File: src/rtl/matrix_mac_param_pkg.sv
// Shared definitions for the N x N matrix multiply-accumulate block:
// register map, STATUS bit positions and controller states.
package matrix_pkg;

  localparam logic [7:0] ADDR_A_PUSH   = 8'h00;
  localparam logic [7:0] ADDR_B_PUSH   = 8'h01;
  localparam logic [7:0] ADDR_INT_EN   = 8'h02;
  localparam logic [7:0] ADDR_OPSTART  = 8'h03;
  localparam logic [7:0] ADDR_CLEAR    = 8'h04;
  localparam logic [7:0] ADDR_STATUS   = 8'h05;
  localparam logic [7:0] ADDR_RES_IDX  = 8'h06;
  localparam logic [7:0] ADDR_RES_DATA = 8'h07;

  localparam int STAT_DONE   = 0;
  localparam int STAT_BUSY   = 1;
  localparam int STAT_A_FULL = 2;
  localparam int STAT_B_FULL = 3;
  localparam int STAT_ERR    = 4;

  typedef enum logic [1:0] {
    ST_IDLE = 2'd0,
    ST_CALC = 2'd1,
    ST_DONE = 2'd2
  } state_e;

  // Accumulator width wide enough for N products of two DW-bit operands.
  function automatic int accw(input int n, input int dw);
    return 2 * dw + $clog2(n);
  endfunction

endpackage

File: src/rtl/matrix_mac_param_if.sv
// Register bus between the arbiter-side master and the matrix MAC slave.
interface matrix_mac_param_if;
  logic        s_sel;
  logic        s_wr;
  logic [7:0]  s_addr;
  logic [31:0] s_din;
  logic [31:0] s_dout;

  modport master (output s_sel, output s_wr, output s_addr, output s_din, input s_dout);
  modport slave  (input s_sel, input s_wr, input s_addr, input s_din, output s_dout);
endinterface

File: src/rtl/mx_operand_buf.sv
// Row-major N*N operand store: push-only write pointer, full flag and one
// random-access read port used by the MAC datapath.
module mx_operand_buf #(
  parameter int N  = 2,
  parameter int DW = 8,
  localparam int NN = N * N,
  localparam int IW = $clog2(NN),
  localparam int PW = $clog2(NN + 1)
) (
  input  logic          clk,
  input  logic          reset_n,
  input  logic          clr_i,
  input  logic          push_i,
  input  logic [DW-1:0] din_i,
  input  logic [IW-1:0] raddr_i,
  output logic [DW-1:0] rdata_o,
  output logic          full_o
);

  logic [NN-1:0][DW-1:0] mem_q;
  logic [PW-1:0]         wptr_q;

  assign full_o  = (wptr_q == PW'(NN));
  assign rdata_o = mem_q[raddr_i];

  always_ff @(posedge clk or negedge reset_n) begin
    if (!reset_n)                wptr_q <= '0;
    else if (clr_i)              wptr_q <= '0;
    else if (push_i && !full_o)  wptr_q <= wptr_q + 1'b1;
  end

  // Storage needs no reset: it is only read once the pointer reports full.
  always_ff @(posedge clk) begin
    if (push_i && !full_o) mem_q[wptr_q[IW-1:0]] <= din_i;
  end

endmodule

File: src/rtl/matrix_mac_param.sv
// Bus-programmed N x N unsigned matrix multiply: one MAC per cycle in
// i/j/k order, results held in C until the next run or reset.
module matrix_mac_param
  import matrix_pkg::*;
#(
  parameter int N  = 2,
  parameter int DW = 8
) (
  input  logic               clk,
  input  logic               reset_n,
  matrix_mac_param_if.slave  bus,
  output logic               m_interrupt,
  output logic               op_done
);

  localparam int NN   = N * N;
  localparam int ACCW = accw(N, DW);
  localparam int IW   = $clog2(NN);
  localparam int CW   = $clog2(N);

  if (ACCW > 32) begin : g_accw_chk
    $error("matrix_mac_param: accumulator width exceeds 32 bits");
  end
  if (N < 2 || N > 8) begin : g_n_chk
    $error("matrix_mac_param: N must be in 2..8");
  end

  state_e                  state_q;
  logic [CW-1:0]           i_q, j_q, k_q;
  logic [ACCW-1:0]         acc_q;
  logic [NN-1:0][ACCW-1:0] c_q;
  logic                    done_q, err_q, op_done_q, int_en_q;
  logic [7:0]              res_idx_q;
  logic [31:0]             dout_q;

  logic          wr, rd, a_req, b_req, start, clr, busy, push_err;
  logic          a_full, b_full;
  logic [DW-1:0] a_rd, b_rd;
  logic [IW-1:0] a_ra, b_ra, c_wa;
  logic [2*DW-1:0] prod;
  logic [31:0]   status, rdata;
  logic          unused_din;

  assign wr    = bus.s_sel & bus.s_wr;
  assign rd    = bus.s_sel & ~bus.s_wr;
  assign a_req = wr && (bus.s_addr == ADDR_A_PUSH);
  assign b_req = wr && (bus.s_addr == ADDR_B_PUSH);
  assign start = wr && (bus.s_addr == ADDR_OPSTART) && bus.s_din[0];
  assign clr   = wr && (bus.s_addr == ADDR_CLEAR) && bus.s_din[0];
  assign busy  = (state_q == ST_CALC);
  assign push_err = (a_req && (busy || a_full)) || (b_req && (busy || b_full));
  assign unused_din = ^bus.s_din;

  mx_operand_buf #(.N(N), .DW(DW)) u_abuf (
    .clk(clk), .reset_n(reset_n), .clr_i(clr), .push_i(a_req && !busy),
    .din_i(bus.s_din[DW-1:0]), .raddr_i(a_ra), .rdata_o(a_rd), .full_o(a_full));

  mx_operand_buf #(.N(N), .DW(DW)) u_bbuf (
    .clk(clk), .reset_n(reset_n), .clr_i(clr), .push_i(b_req && !busy),
    .din_i(bus.s_din[DW-1:0]), .raddr_i(b_ra), .rdata_o(b_rd), .full_o(b_full));

  assign a_ra = IW'(i_q * N + k_q);
  assign b_ra = IW'(k_q * N + j_q);
  assign c_wa = IW'(i_q * N + j_q);
  assign prod = {{DW{1'b0}}, a_rd} * {{DW{1'b0}}, b_rd};

  always_comb begin
    status = '0;
    status[STAT_DONE]   = done_q;
    status[STAT_BUSY]   = busy;
    status[STAT_A_FULL] = a_full;
    status[STAT_B_FULL] = b_full;
    status[STAT_ERR]    = err_q;
  end

  always_comb begin
    rdata = '0;
    case (bus.s_addr)
      ADDR_INT_EN:   rdata = {31'b0, int_en_q};
      ADDR_STATUS:   rdata = status;
      ADDR_RES_IDX:  rdata = {24'b0, res_idx_q};
      ADDR_RES_DATA: if (res_idx_q < 8'(NN)) rdata = 32'(c_q[res_idx_q[IW-1:0]]);
      default:       rdata = '0;
    endcase
  end

  always_ff @(posedge clk or negedge reset_n) begin
    if (!reset_n) begin
      state_q   <= ST_IDLE;
      i_q       <= '0;
      j_q       <= '0;
      k_q       <= '0;
      acc_q     <= '0;
      c_q       <= '0;
      done_q    <= 1'b0;
      err_q     <= 1'b0;
      op_done_q <= 1'b0;
      int_en_q  <= 1'b0;
      res_idx_q <= '0;
      dout_q    <= '0;
    end else begin
      op_done_q <= 1'b0;
      if (wr && bus.s_addr == ADDR_INT_EN)  int_en_q  <= bus.s_din[0];
      if (wr && bus.s_addr == ADDR_RES_IDX) res_idx_q <= bus.s_din[7:0];
      if (rd) dout_q <= rdata;
      // CLEAR wins over everything, including a run in progress.
      if (clr) begin
        state_q <= ST_IDLE;
        i_q     <= '0;
        j_q     <= '0;
        k_q     <= '0;
        acc_q   <= '0;
        done_q  <= 1'b0;
        err_q   <= 1'b0;
      end else begin
        if (push_err) err_q <= 1'b1;
        case (state_q)
          ST_IDLE: if (start) begin
            if (a_full && b_full) state_q <= ST_CALC;
            else                  err_q   <= 1'b1;
          end
          ST_CALC: begin
            if (k_q == CW'(N - 1)) begin
              c_q[c_wa] <= acc_q + ACCW'(prod);
              acc_q     <= '0;
              k_q       <= '0;
              if (j_q == CW'(N - 1)) begin
                j_q <= '0;
                if (i_q == CW'(N - 1)) begin
                  i_q       <= '0;
                  state_q   <= ST_DONE;
                  done_q    <= 1'b1;
                  op_done_q <= 1'b1;
                end else begin
                  i_q <= i_q + 1'b1;
                end
              end else begin
                j_q <= j_q + 1'b1;
              end
            end else begin
              acc_q <= acc_q + ACCW'(prod);
              k_q   <= k_q + 1'b1;
            end
          end
          default: ;
        endcase
      end
    end
  end

  assign bus.s_dout  = dout_q;
  assign op_done     = op_done_q;
  assign m_interrupt = done_q & int_en_q;

endmodule

File: src/flat_wrapper.sv
// flat-port wrapper written by rule: the top's interface ports become plain ports
module matrix_mac_param_flat import matrix_pkg::*;
#(
  parameter int N  = 2,
  parameter int DW = 8
)
  (clk, reset_n, m_interrupt, op_done, bus_s_sel, bus_s_wr, bus_s_addr, bus_s_din, bus_s_dout);
  matrix_mac_param_if bus_i ();
  input  logic clk;
  input  logic reset_n;
  output logic m_interrupt;
  output logic op_done;
  input wire logic [$bits(bus_i.s_sel)-1:0] bus_s_sel;
  input wire logic [$bits(bus_i.s_wr)-1:0] bus_s_wr;
  input wire logic [$bits(bus_i.s_addr)-1:0] bus_s_addr;
  input wire logic [$bits(bus_i.s_din)-1:0] bus_s_din;
  output wire logic [$bits(bus_i.s_dout)-1:0] bus_s_dout;
  assign bus_i.s_sel = bus_s_sel;
  assign bus_i.s_wr = bus_s_wr;
  assign bus_i.s_addr = bus_s_addr;
  assign bus_i.s_din = bus_s_din;
  assign bus_s_dout = bus_i.s_dout;
  matrix_mac_param #(.N(N), .DW(DW)) u_core (.clk(clk), .reset_n(reset_n), .bus(bus_i), .m_interrupt(m_interrupt), .op_done(op_done));
endmodule
File: config.mk
export PLATFORM = asap7
export DESIGN_NAME = matrix_mac_param_flat
export DESIGN_NICKNAME = d
export VERILOG_FILES = /design/src/rtl/matrix_mac_param_pkg.sv /design/src/rtl/matrix_mac_param_if.sv /design/src/rtl/mx_operand_buf.sv /design/src/rtl/matrix_mac_param.sv /design/src/flat_wrapper.sv
export SDC_FILE = /design/constraint.sdc
export NUM_CORES = 1
export LEC_CHECK = 0
export BUFFER_PORTS_ARGS = -buffer_cell BUFx2_ASAP7_75t_R
export CAP_MARGIN = 10
export CORE_AREA = 0.5 0.5 18.3 18.5
export CORNER = BC
export CTS_CLUSTER_DIAMETER = 25
export DETAILED_ROUTE_END_ITERATION = 8
export DIE_AREA = 0 0 18.8 19
export GPL_TIMING_DRIVEN = 1
export PLACE_DENSITY = 0.79
export SYNTH_ARGS = -nofsm -noshare
export SYNTH_HDL_FRONTEND = slang
export SYNTH_SLANG_ARGS = --single-unit
File: constraint.sdc
# times in ps, capacitances in fF
create_clock -name clk -period 600 [get_ports clk]
set_input_delay 90 -clock clk [delete_from_list [all_inputs] [get_ports clk]]
set_output_delay 90 -clock clk [all_outputs]
set_load 2 [all_outputs]
* Word level (Yosys, flattened, before mapping)
Cells that the tools add are included.
** Storage, ports and cells
- Register bits :: 204
- Latch bits :: 0
- Bits in writable memories :: 0
- Memory bits (read-only) :: 0
- Input port bits :: 44
- Output and inout port bits :: 34
- Memories :: 0
** Cells by class
- Add/sub/neg operators :: 9
- Multiply operators :: 1
- Divide/modulo/power cells :: 0
- Order comparisons :: 10
- Eq/ne operators :: 15
- Shifts and indexed selects :: 0
- Muxes and demuxes :: 58
- Bitwise operators :: 5
- Reductions and logical operators :: 38
** Operators with widths (count)
- 32-bit one-hot mux with 4 select lines :: 1
- 17-bit 2-to-1 mux :: 6
- 68-bit bitwise mux :: 1
- 32-bit bitwise mux :: 2
- 17-bit binary-select mux with 2-bit select :: 1
- 17-bit demux with 2-bit select :: 1
- 8-bit binary-select mux with 2-bit select :: 2
- 8-bit demux with 2-bit select :: 2
- 8-bit by 3-bit == test with 1-bit output (second input constant) :: 4
- 8-bit 2-to-1 mux :: 4
- 1-bit 2-to-1 mux :: 27
- 1-bit logical AND :: 18
- 2-bit by 3-bit less-than comparator with 1-bit output (second input constant) :: 6
- 17-bit by 16-bit adder with 17-bit output :: 1
- 8-bit by 2-bit == test with 1-bit output (second input constant) :: 2
- 8-bit by 8-bit multiplier with 16-bit output :: 1
- 3-bit by 1-bit != test with 1-bit output (second input constant) :: 5
- 2-bit 2-to-1 mux :: 6
- 3-bit 2-to-1 mux :: 4
- 2-bit nonzero test :: 6
- 8-bit by 1-bit == test with 1-bit output (second input constant) :: 1
- 8-bit logical NOT :: 1
- 8-bit by 3-bit less-than comparator with 1-bit output (second input constant) :: 1
- 2-bit by 1-bit adder with 2-bit output :: 3
- other kinds (16) :: 30

* Longest topological paths before layout
Gate-level depths: netlist of the first run.
- Depth in word-level cells :: 9
- Depth in mapped cells :: 27
- Depth with buffers taken out :: 23

* Hierarchy
Synthesis of the first run repeated with hierarchy kept, for this count alone.
** Second synthesis, totals
- Cell total of the unflattened synthesis :: 1362
- Area, all modules :: 175.806 µm²
** By module, submodules not included
- matrix_mac_param :: instances 1, cells an instance 952, area each 126.379 µm²
- mx_operand_buf :: instances 2, cells an instance 205, area each 24.713 µm²

* Worst setup path after synthesis of the first run
OpenSTA, ideal clock, no wires.
- Path type :: register -> register
- Start :: reg u_core.k_q
- End :: reg u_core.acc_q[16]
- Setup time :: 5.7 ps
- Data arrival time :: 672.1 ps
- Data required time :: 594.3 ps
- Path slack :: -77.8 ps
- Stages on the path, launching flop included :: 27
- Path buffers :: 5
- Path through :: DFFASRHQNx1 > BUFx6f > BUFx6f > BUFx2 > BUFx2 > NAND2x1 > OA211x2 > AO21x1 > BUFx2 > NAND2x1 > FAx1 > INVx1 > FAx1 > AND2x2 > FAx1 > INVx1 > FAx1 > MAJx2 > OA221x2 > OR5x1 > AO32x1 > OA211x2 > OA21x2 > OA21x2 > OAI22x1 > XNOR2x2 > AO32x1
** Between the ends
- Longest elaborated chain between the ends :: 8
- Elaborated cells on any way between the ends :: 11
- Classes of those cells :: add/sub (3); mul (1); mux (7)
** RTL lines
- start, declared :: RTL line matrix_mac_param.sv:29 : logic [CW-1:0] i_q, j_q, k_q;
- start signal, assigned :: RTL line matrix_mac_param.sv:142 : k_q <= k_q + 1'b1;
- 2-bit by 1-bit adder with 2-bit output, on equally long branches :: RTL line matrix_mac_param.sv:62, matrix_mac_param.sv:63
- 8-bit binary-select mux with 2-bit select :: RTL line mx_operand_buf.sv:24 : assign rdata_o = mem_q[raddr_i];
- 8-bit 2-to-1 mux (implied by the code) :: RTL line mx_operand_buf.sv:24
- 8-bit by 8-bit multiplier with 16-bit output :: RTL line matrix_mac_param.sv:65 : assign prod = {{DW{1'b0}}, a_rd} * {{DW{1'b0}}, b_rd};
- 17-bit by 16-bit adder with 17-bit output :: RTL line matrix_mac_param.sv:141 : acc_q <= acc_q + ACCW'(prod);
- 17-bit 2-to-1 mux * :: RTL line matrix_mac_param.sv:123 : if (k_q == CW'(N - 1)) begin
- 17-bit 2-to-1 mux * :: RTL line matrix_mac_param.sv:117 : case (state_q)
- 17-bit 2-to-1 mux * :: RTL line matrix_mac_param.sv:107 : if (clr) begin
- end signal, assigned :: RTL line matrix_mac_param.sv:141
- end, declared :: RTL line matrix_mac_param.sv:30 : logic [ACCW-1:0] acc_q;
Mark *: on every way between the ends. The rest lies on a longest branch, timed or not. The select of a mux whose other input is x is not followed.
A chain may end at the register's enable or synchronous reset.

* Worst setup path in the final report of the first run
- Start :: reg u_core.k_q
- End :: reg u_core.c_q[16] in the netlist's numbering
** Between the ends
- Longest elaborated chain between the ends :: 6
- Elaborated cells on any way between the ends :: 10
- Classes of those cells :: add/sub (3); mul (1); mux (5); reduce/logical (1)
** RTL lines
- 2-bit by 1-bit adder with 2-bit output, on equally long branches :: RTL line matrix_mac_param.sv:62, matrix_mac_param.sv:63
- 8-bit binary-select mux with 2-bit select :: RTL line mx_operand_buf.sv:24
- 8-bit 2-to-1 mux (implied by the code) :: RTL line mx_operand_buf.sv:24
- 8-bit by 8-bit multiplier with 16-bit output :: RTL line matrix_mac_param.sv:65
- 17-bit by 16-bit adder with 17-bit output :: RTL line matrix_mac_param.sv:124 : c_q[c_wa] <= acc_q + ACCW'(prod);
- 68-bit bitwise mux :: RTL line matrix_mac_param.sv:124
- end signal, assigned by index :: RTL line matrix_mac_param.sv:124
- end, declared :: RTL line matrix_mac_param.sv:31 : logic [NN-1:0][ACCW-1:0] c_q;
Several ways; a longest one is shown, not always the timed one. The select of a mux whose other input is x is not followed.

==> results of run 1 <==
## per-stage QoR
step / total power (W) / hold slack [ps] / cell area [um2]
final: 0.000815 / 29.5 / 197
after global routing: 0.000833 / 26.9 / 197
after CTS: 0.000815 / 40.1 / 196
after detailed placement: 0.000441 / 39.9 / 187
after global placement: 0.000440 / 39.4 / 187
after floorplan: 0.000426 / 38.0 / 182
## power by group
part / switching, W / total (W) / internal [W]
clock network: 0.000200 / 0.000383 / 0.000183
registers: 0.00000528 / 0.000371 / 0.000366
logic: 0.0000377 / 0.0000602 / 0.0000224
## registers in the layout (all words and copies together), names as in the netlist
signal / count
u_core.c_q: 68
u_core.u_abuf.mem_q: 32
u_core.u_bbuf.mem_q: 32
u_core.acc_q: 17
u_core.bus.s_dout: 17
u_core.res_idx_q: 8
u_core.u_abuf.wptr_q: 3
u_core.u_bbuf.wptr_q: 3
u_core.state_q: 2
u_core.done_q: 1
u_core.err_q: 1
u_core.i_q: 1
u_core.int_en_q: 1
u_core.j_q: 1
u_core.k_q: 1
u_core.op_done: 1
## synthesized netlist by cell type (4+ instances only)
master / count / share of area [%]
AND2x2: 66 / 3.3
AND3x1: 20 / 1.0
AND4x1: 7 / 0.41
AO211x2: 5 / 0.67
AO21x1: 70 / 3.5
AO32x1: 19 / 1.3
AOI21x1: 11 / 0.73
BUFx2: 91 / 3.8
BUFx3: 7 / 0.35
BUFx6f: 4 / 0.33
DFFASRHQNx1: 125 / 27
DFFHQNx1: 64 / 11
FAx1: 46 / 5.4
INVx1: 166 / 4.1
MAJx2: 11 / 0.82
NAND2x1: 200 / 10
NOR2x1: 16 / 0.80
OA211x2: 71 / 4.7
OA21x2: 144 / 8.4
OA22x2: 5 / 0.42
OA31x2: 5 / 0.62
OAI21x1: 18 / 1.2
OAI22x1: 4 / 0.33
OR2x2: 30 / 1.5
OR3x1: 22 / 1.1
OR5x1: 4 / 0.27
XNOR2x2: 39 / 3.6
XOR2x2: 15 / 1.4
## cell families after synthesis
| group | Yosys count | synth area share [%] |
|---|---|---|
| compound gates | 361 | 22.6 |
| xor+xnor | 57 | 5.25 |
| fa+ha+maj | 57 | 6.19 |
| buf+inv | 271 | 8.95 |
| flops | 189 | 37.7 |
| other cells | 2 | 0.0500 |
| simple gates | 375 | 19.2 |
## what timing repair did
item / 4_1_cts / 5_1_grt
gates resized for setup: 19 / 6
pin swaps: 26 / 14
endpoints found under the setup margin: 5 / 5
setup buffers: 18 / 5
hold buffers: 0 / 0
## how the worst max path moves through the flow
stage	start	endpoint	slack, ps	cells after the start
2_1_floorplan	u_core.k_q$_DFFE_PN0P_	u_core.acc_q[16]$_DFFE_PN0P_	-44	26
3_3_place_gp	u_core.k_q$_DFFE_PN0P_	u_core.acc_q[16]$_DFFE_PN0P_	-3	24
3_5_place_dp	u_core.k_q$_DFFE_PN0P_	u_core.acc_q[16]$_DFFE_PN0P_	-10	24
4_1_cts	u_core.k_q$_DFFE_PN0P_	u_core.acc_q[16]$_DFFE_PN0P_	0.2	24
5_1_grt	u_core.k_q$_DFFE_PN0P_	u_core.c_q[33]$_DFFE_PN0P_	-20	24
6_report	u_core.k_q$_DFFE_PN0P_	u_core.c_q[16]$_DFFE_PN0P_	-0.8	24
## per-layer routing
layer  vias up  global-route usage [%]  share of wire [%]
M2        6672                    27.8                 36
M6           0                       0                  0
M7           -                       0                  0
M4          57                    2.33                 10
M5           0                    1.68                1.1
M1        4428                       -                  -
M3         697                    23.7                 52
## area by class of cell
cell class                 count  area, um2  area share (%)
clock buffer                  18       3.54            1.80
clock inverter                14       2.43            1.24
inverter                     167       7.32            3.72
multi-input combinational    850       94.0            47.8
sequential                   189       66.0            33.6
tap                          132       3.85            1.96
tie                          140       6.12            3.11
timing repair buffer         145       13.3            6.76
==> results.py, run 1 <==
metrics = {
    "clock_network": {
        "clock_sinks": 189,
        "cts_root_buffer": "BUFx4",
        "clkTransAtPathRegs_ps": 16,
        "cts_tree": "built",
        "numCtsBuffers": 17,
        "htreeDepth": 4,
        "clk-insertion-delay-late_ps": 67,
        "clock_path_buffers": 2,
    },
    "timing": {
        "timing.final.crit_share_pct": 100,
        "finalWorstSetupSlack_ps": -0.750,
        "relSlewSlack_pct": 44.5,
        "rsz0062_at_grt": "true",
        "hold_viol_final": 0,
        "fmax_mhz": 1660,
        "worst_clock_skew_ps": 6.24,
        "tightest_slew_ps": 178,
        "period_minus_slack_ps": 601,
        "tns_ps": -1.49,
        "setup_viol": 4,
        "slew_viol_final": 0,
    },
    "run_status": {
        "outcome": "complete, but fails checks",
        "violations": "setup timing",
    },
    "pwr": {
        "power.density_nw_per_um2": 4150,
        "leakagePower_nw": 138,
        "ir_drop_mv": 2.15,
    },
    "detailed_routing": {
        "drc": 0,
        "via_count": 11854,
        "routed_wl_um": 3230,
        "routedWlPerCell_um": 1.95,
        "dr_wl_m4_um": 336,
        "wl_m2_um": 1180,
        "ant_nets": 0,
        "dr_wl_m3_um": 1680,
        "drtIter0Drc": 357,
        "via_per_inst": 7.16,
        "first_pass_iters": 4,
    },
    "worst_setup_path": {
        "r2r-end": "u_core.c_q[16]$_DFFE_PN0P_",
        "worstPathMaxFanout": 14,
        "critical_path.reg2reg.startpoint": "u_core.k_q$_DFFE_PN0P_",
        "critPathTopFamily": "compound AO/OA/AOI/OAI gates",
        "cp_slowest_stage_delay_ps": 45,
        "cp_common_cell": "FAx1",
        "r2r_slack_ps": -0.8,
        "critPathBufInv": 5,
        "endpoint_kind": "flip-flop",
        "critPathRequiredTime_ps": 649,
        "rr_worst_depth": 24,
        "cp-start-kind": "flip-flop",
        "worstSetupPathType": "reg -> reg",
        "crit_arrival_ps": 650,
        "crit_slowest_cell": "FAx1",
        "crit_chain": "BUFx6f -> BUFx12f -> NAND2x2 -> OA211x2 -> AO21x2 -> AND2x2 -> FAx1 -> INVx1 -> FAx1 -> XOR2x2 -> FAx1 -> INVx1 -> FAx1 -> MAJx2 -> OA221x2 -> BUFx3 -> OA31x2 -> AO21x1 -> OA211x2 -> OA21x2 -> OA21x2 -> OAI22x1 -> XNOR2x2 -> OA21x2",
    },
    "layout": {
        "fin_cells": 1655,
        "post-route-util_pct": 62.3,
        "diodes": 0,
        "drive_gt1_share_pct": 38.8,
        "final_cell_mix": "194 x NAND2x1, 166 x INVx1, 144 x OA21x2",
        "nets": 1600,
        "final_common_cell": "NAND2x1",
        "syn_to_final_growth_pct": 12.3,
        "fill_cells": 1550,
    },
    "flow_run": {
        "maxCapViolations": 0,
    },
    "floorplan": {
        "die_area_um2": 357,
        "io-pin-count": 78,
        "coreArea_um2": 316,
        "die_y_um": 19,
        "die_w_um": 18.8,
        "rows": 66,
        "start_util_pct": 55.5,
    },
    "grt": {
        "grt_use_total_pct": 11.3,
        "grt_pass1_wl_um": 5270,
        "grt_start_max_net_pins": 86,
        "grt_remaining_overflow": 0,
        "first_global_vias": 10921,
    },
    "yosys": {
        "synthArstFlopShare_pct": 66.1,
        "synth_ff_type": "DFFASRHQNx1",
        "yosysWarnings": 1,
        "ys_seq_elements": 189,
        "synth_area_per_cell_um2": 0.133,
        "seq_area_frac_synth_pct": 37.7,
        "ys_types": 46,
        "syn_inst": 1312,
        "syn_area_um2": 175,
    },
    "placement": {
        "routabilityCongestion": 0.561,
        "hpwlAfterDp_um": 2320,
        "pre_cts_ws_ps": -10.4,
        "portBuffers": 38,
        "dp.cells": 1599,
    },
    "worst_hold_path": {
        "min_path_type": "in -> async",
    },
}
Power figures use the tool's default switching activity.
==> run 2, diff against run 1 <==
--- a/config.mk
+++ b/config.mk
@@ -7,13 +7,15 @@
 export LEC_CHECK = 0
 export BUFFER_PORTS_ARGS = -buffer_cell BUFx2_ASAP7_75t_R
 export CAP_MARGIN = 10
-export CORE_AREA = 0.5 0.5 18.3 18.5
+export CELL_PAD_IN_SITES_DETAIL_PLACEMENT = 0
+export CELL_PAD_IN_SITES_GLOBAL_PLACEMENT = 1
+export CORE_AREA = 0.5 0.5 20.4 20.6
 export CORNER = BC
 export CTS_CLUSTER_DIAMETER = 25
 export DETAILED_ROUTE_END_ITERATION = 8
-export DIE_AREA = 0 0 18.8 19
+export DIE_AREA = 0 0 20.9 21.1
 export GPL_TIMING_DRIVEN = 1
-export PLACE_DENSITY = 0.79
+export PLACE_DENSITY_LB_ADDON = 0.1
 export SYNTH_ARGS = -nofsm -noshare
 export SYNTH_HDL_FRONTEND = slang
 export SYNTH_SLANG_ARGS = --single-unit
==> results.py, run 2 (synthesis gave the netlist of run 1 again) <==
metrics = {
    "floorplan": {
        "coreArea_um2": 396,
        "rows": 74,
        "die_w_um": 20.9,
        "die_area_um2": 441,
        "start_util_pct": 44.2,
        "die_y_um": 21.1,
        "io-pin-count": 78,
    },
    "timing": {
        "rsz0062_at_grt": "true",
        "timing.final.crit_share_pct": 102,
        "period_minus_slack_ps": 610,
        "relSlewSlack_pct": 51.0,
        "setup_viol": 5,
        "slew_viol_final": 0,
        "finalWorstSetupSlack_ps": -10.1,
        "tightest_slew_ps": 157,
        "hold_viol_final": 0,
        "worst_clock_skew_ps": 5.52,
        "fmax_mhz": 1640,
        "tns_ps": -44.5,
    },
    "detailed_routing": {
        "via_count": 11719,
        "first_pass_iters": 4,
        "drc": 0,
        "via_per_inst": 6.99,
        "drtIter0Drc": 224,
        "routedWlPerCell_um": 2.14,
        "routed_wl_um": 3600,
        "ant_nets": 0,
    },
    "placement": {
        "placed_cell_area_um2": 188,
        "hpwlAfterDp_um": 2550,
        "portBuffers": 38,
        "dp.cells": 1618,
        "pre_cts_ws_ps": -23.3,
        "routabilityCongestion": 0.542,
    },
    "layout": {
        "diodes": 0,
        "final_common_cell": "NAND2x1",
        "nets": 1605,
        "syn_to_final_growth_pct": 13.1,
        "drive_gt1_share_pct": 39.1,
        "post-route-util_pct": 50.0,
        "final_cell_mix": "194 x NAND2x1, 166 x INVx1, 144 x OA21x2",
        "largest_register": "u_core.c_q",
        "design_area_um2": 198,
        "fin_cells": 1676,
        "largest_reg_flops": 68,
    },
    "pwr": {
        "ir_drop_mv": 2.07,
        "power.density_nw_per_um2": 4410,
        "leakagePower_nw": 139,
    },
    "worst_setup_path": {
        "worstPathMaxFanout": 6,
        "cp-start-kind": "flip-flop",
        "cp_slowest_stage_delay_ps": 47,
        "endpoint_kind": "flip-flop",
        "critPathBufInv": 5,
        "crit_chain": "BUFx3 -> BUFx6f -> NAND2x1 -> OA211x2 -> AO21x2 -> BUFx3 -> AND2x2 -> XNOR2x2 -> XNOR2x2 -> FAx1 -> INVx1 -> FAx1 -> INVx1 -> FAx1 -> AND2x2 -> OA221x2 -> OR5x1 -> AO32x1 -> OA211x2 -> OA21x2 -> OA21x2 -> OAI22x1 -> XNOR2x2 -> AO32x1",
        "crit_start": "u_core.k_q$_DFFE_PN0P_",
        "crit_arrival_ps": 661,
        "critPathTopFamily": "compound AO/OA/AOI/OAI gates",
        "crit_slowest_cell": "FAx1",
        "critical_path.reg2reg.startpoint": "u_core.k_q$_DFFE_PN0P_",
        "critPathRequiredTime_ps": 651,
        "worstSetupPathType": "reg -> reg",
    },
    "flow_run": {
        "maxCapViolations": 0,
    },
    "clock_network": {
        "clock_path_buffers": 2,
        "htreeDepth": 4,
        "clock_sinks": 189,
        "cts_root_buffer": "BUFx4",
        "clkTransAtPathRegs_ps": 15,
        "cts_tree": "built",
        "clk-insertion-delay-late_ps": 68,
        "numCtsBuffers": 17,
    },
    "run_status": {
        "outcome": "complete, but fails checks",
        "violations": "setup timing",
    },
    "grt": {
        "grt_start_max_net_pins": 82,
        "first_global_vias": 10597,
        "grt_pass1_wl_um": 5640,
        "grt_use_total_pct": 10.2,
        "grt_remaining_overflow": 0,
    },
    "worst_hold_path": {
        "min_path_type": "in -> async",
    },
}
-- run 2: path summary, 6_finish.rpt --
path | depth (start not counted) | slack, ps | to
hold / removal | 1 | 28 | u_core.c_q[9]$_DFFE_PN0P_
setup / recovery | 24 | -10 | u_core.acc_q[16]$_DFFE_PN0P_
min in group clk | 1 | 40 | u_core.bus.s_dout[3]$_DFFE_PN0P_
max in group asynchronous | 3 | 414 | u_core.bus.s_dout[13]$_DFFE_PN0P_
setup reg to reg | 24 | -10 | u_core.acc_q[16]$_DFFE_PN0P_
hold reg to reg | 1 | 40 | u_core.bus.s_dout[3]$_DFFE_PN0P_
-- run 2: repair_timing --
item	in CTS	in global routing
endpoints found under the hold margin	0	0
cloned	2	1
hold buffers	0	0
setup endpoints to repair	11	12
pin swaps	27	22
setup buffers	18	5
gates resized for setup	16	10
-- run 2: final cells by class --
type	count	area, um2
tap	148	4.32
fill	2161	198
tie	140	6.12
clock inverter	12	2.17
multi-input combinational	850	93.9
inverter	167	7.32
timing repair buffer	150	13.7
clock buffer	20	4.48
sequential	189	66.0
-- run 2: layer usage --
metal / global-route usage [%] / up-vias / wire length [um]
M1: - / 4443 / -
M2: 25.2 / 6806 / 1540
M3: 20.3 / 429 / 1790
M4: 2.14 / 41 / 211
M5: 2.27 / 0 / 55
M6: 0 / 0 / 0
M7: 0 / - / 0
-- run 2: through the flow --
stage | power, W | hold WS (ps)
floorplan | 0.000426 | 38.0
global placement | 0.000442 | 39.4
detailed placement | 0.000442 | 39.8
CTS | 0.000880 | 40.0
global route | 0.000899 | 25.8
finish | 0.000874 | 28.3
-- run 2: power breakdown --
group / total [W] / internal [W] / switching [W] / leakage [nW]
logic: 0.0000606 / 0.0000222 / 0.0000383 / 112
clock network: 0.000442 / 0.000232 / 0.000211 / 5.48
registers: 0.000371 / 0.000366 / 0.00000505 / 21.5
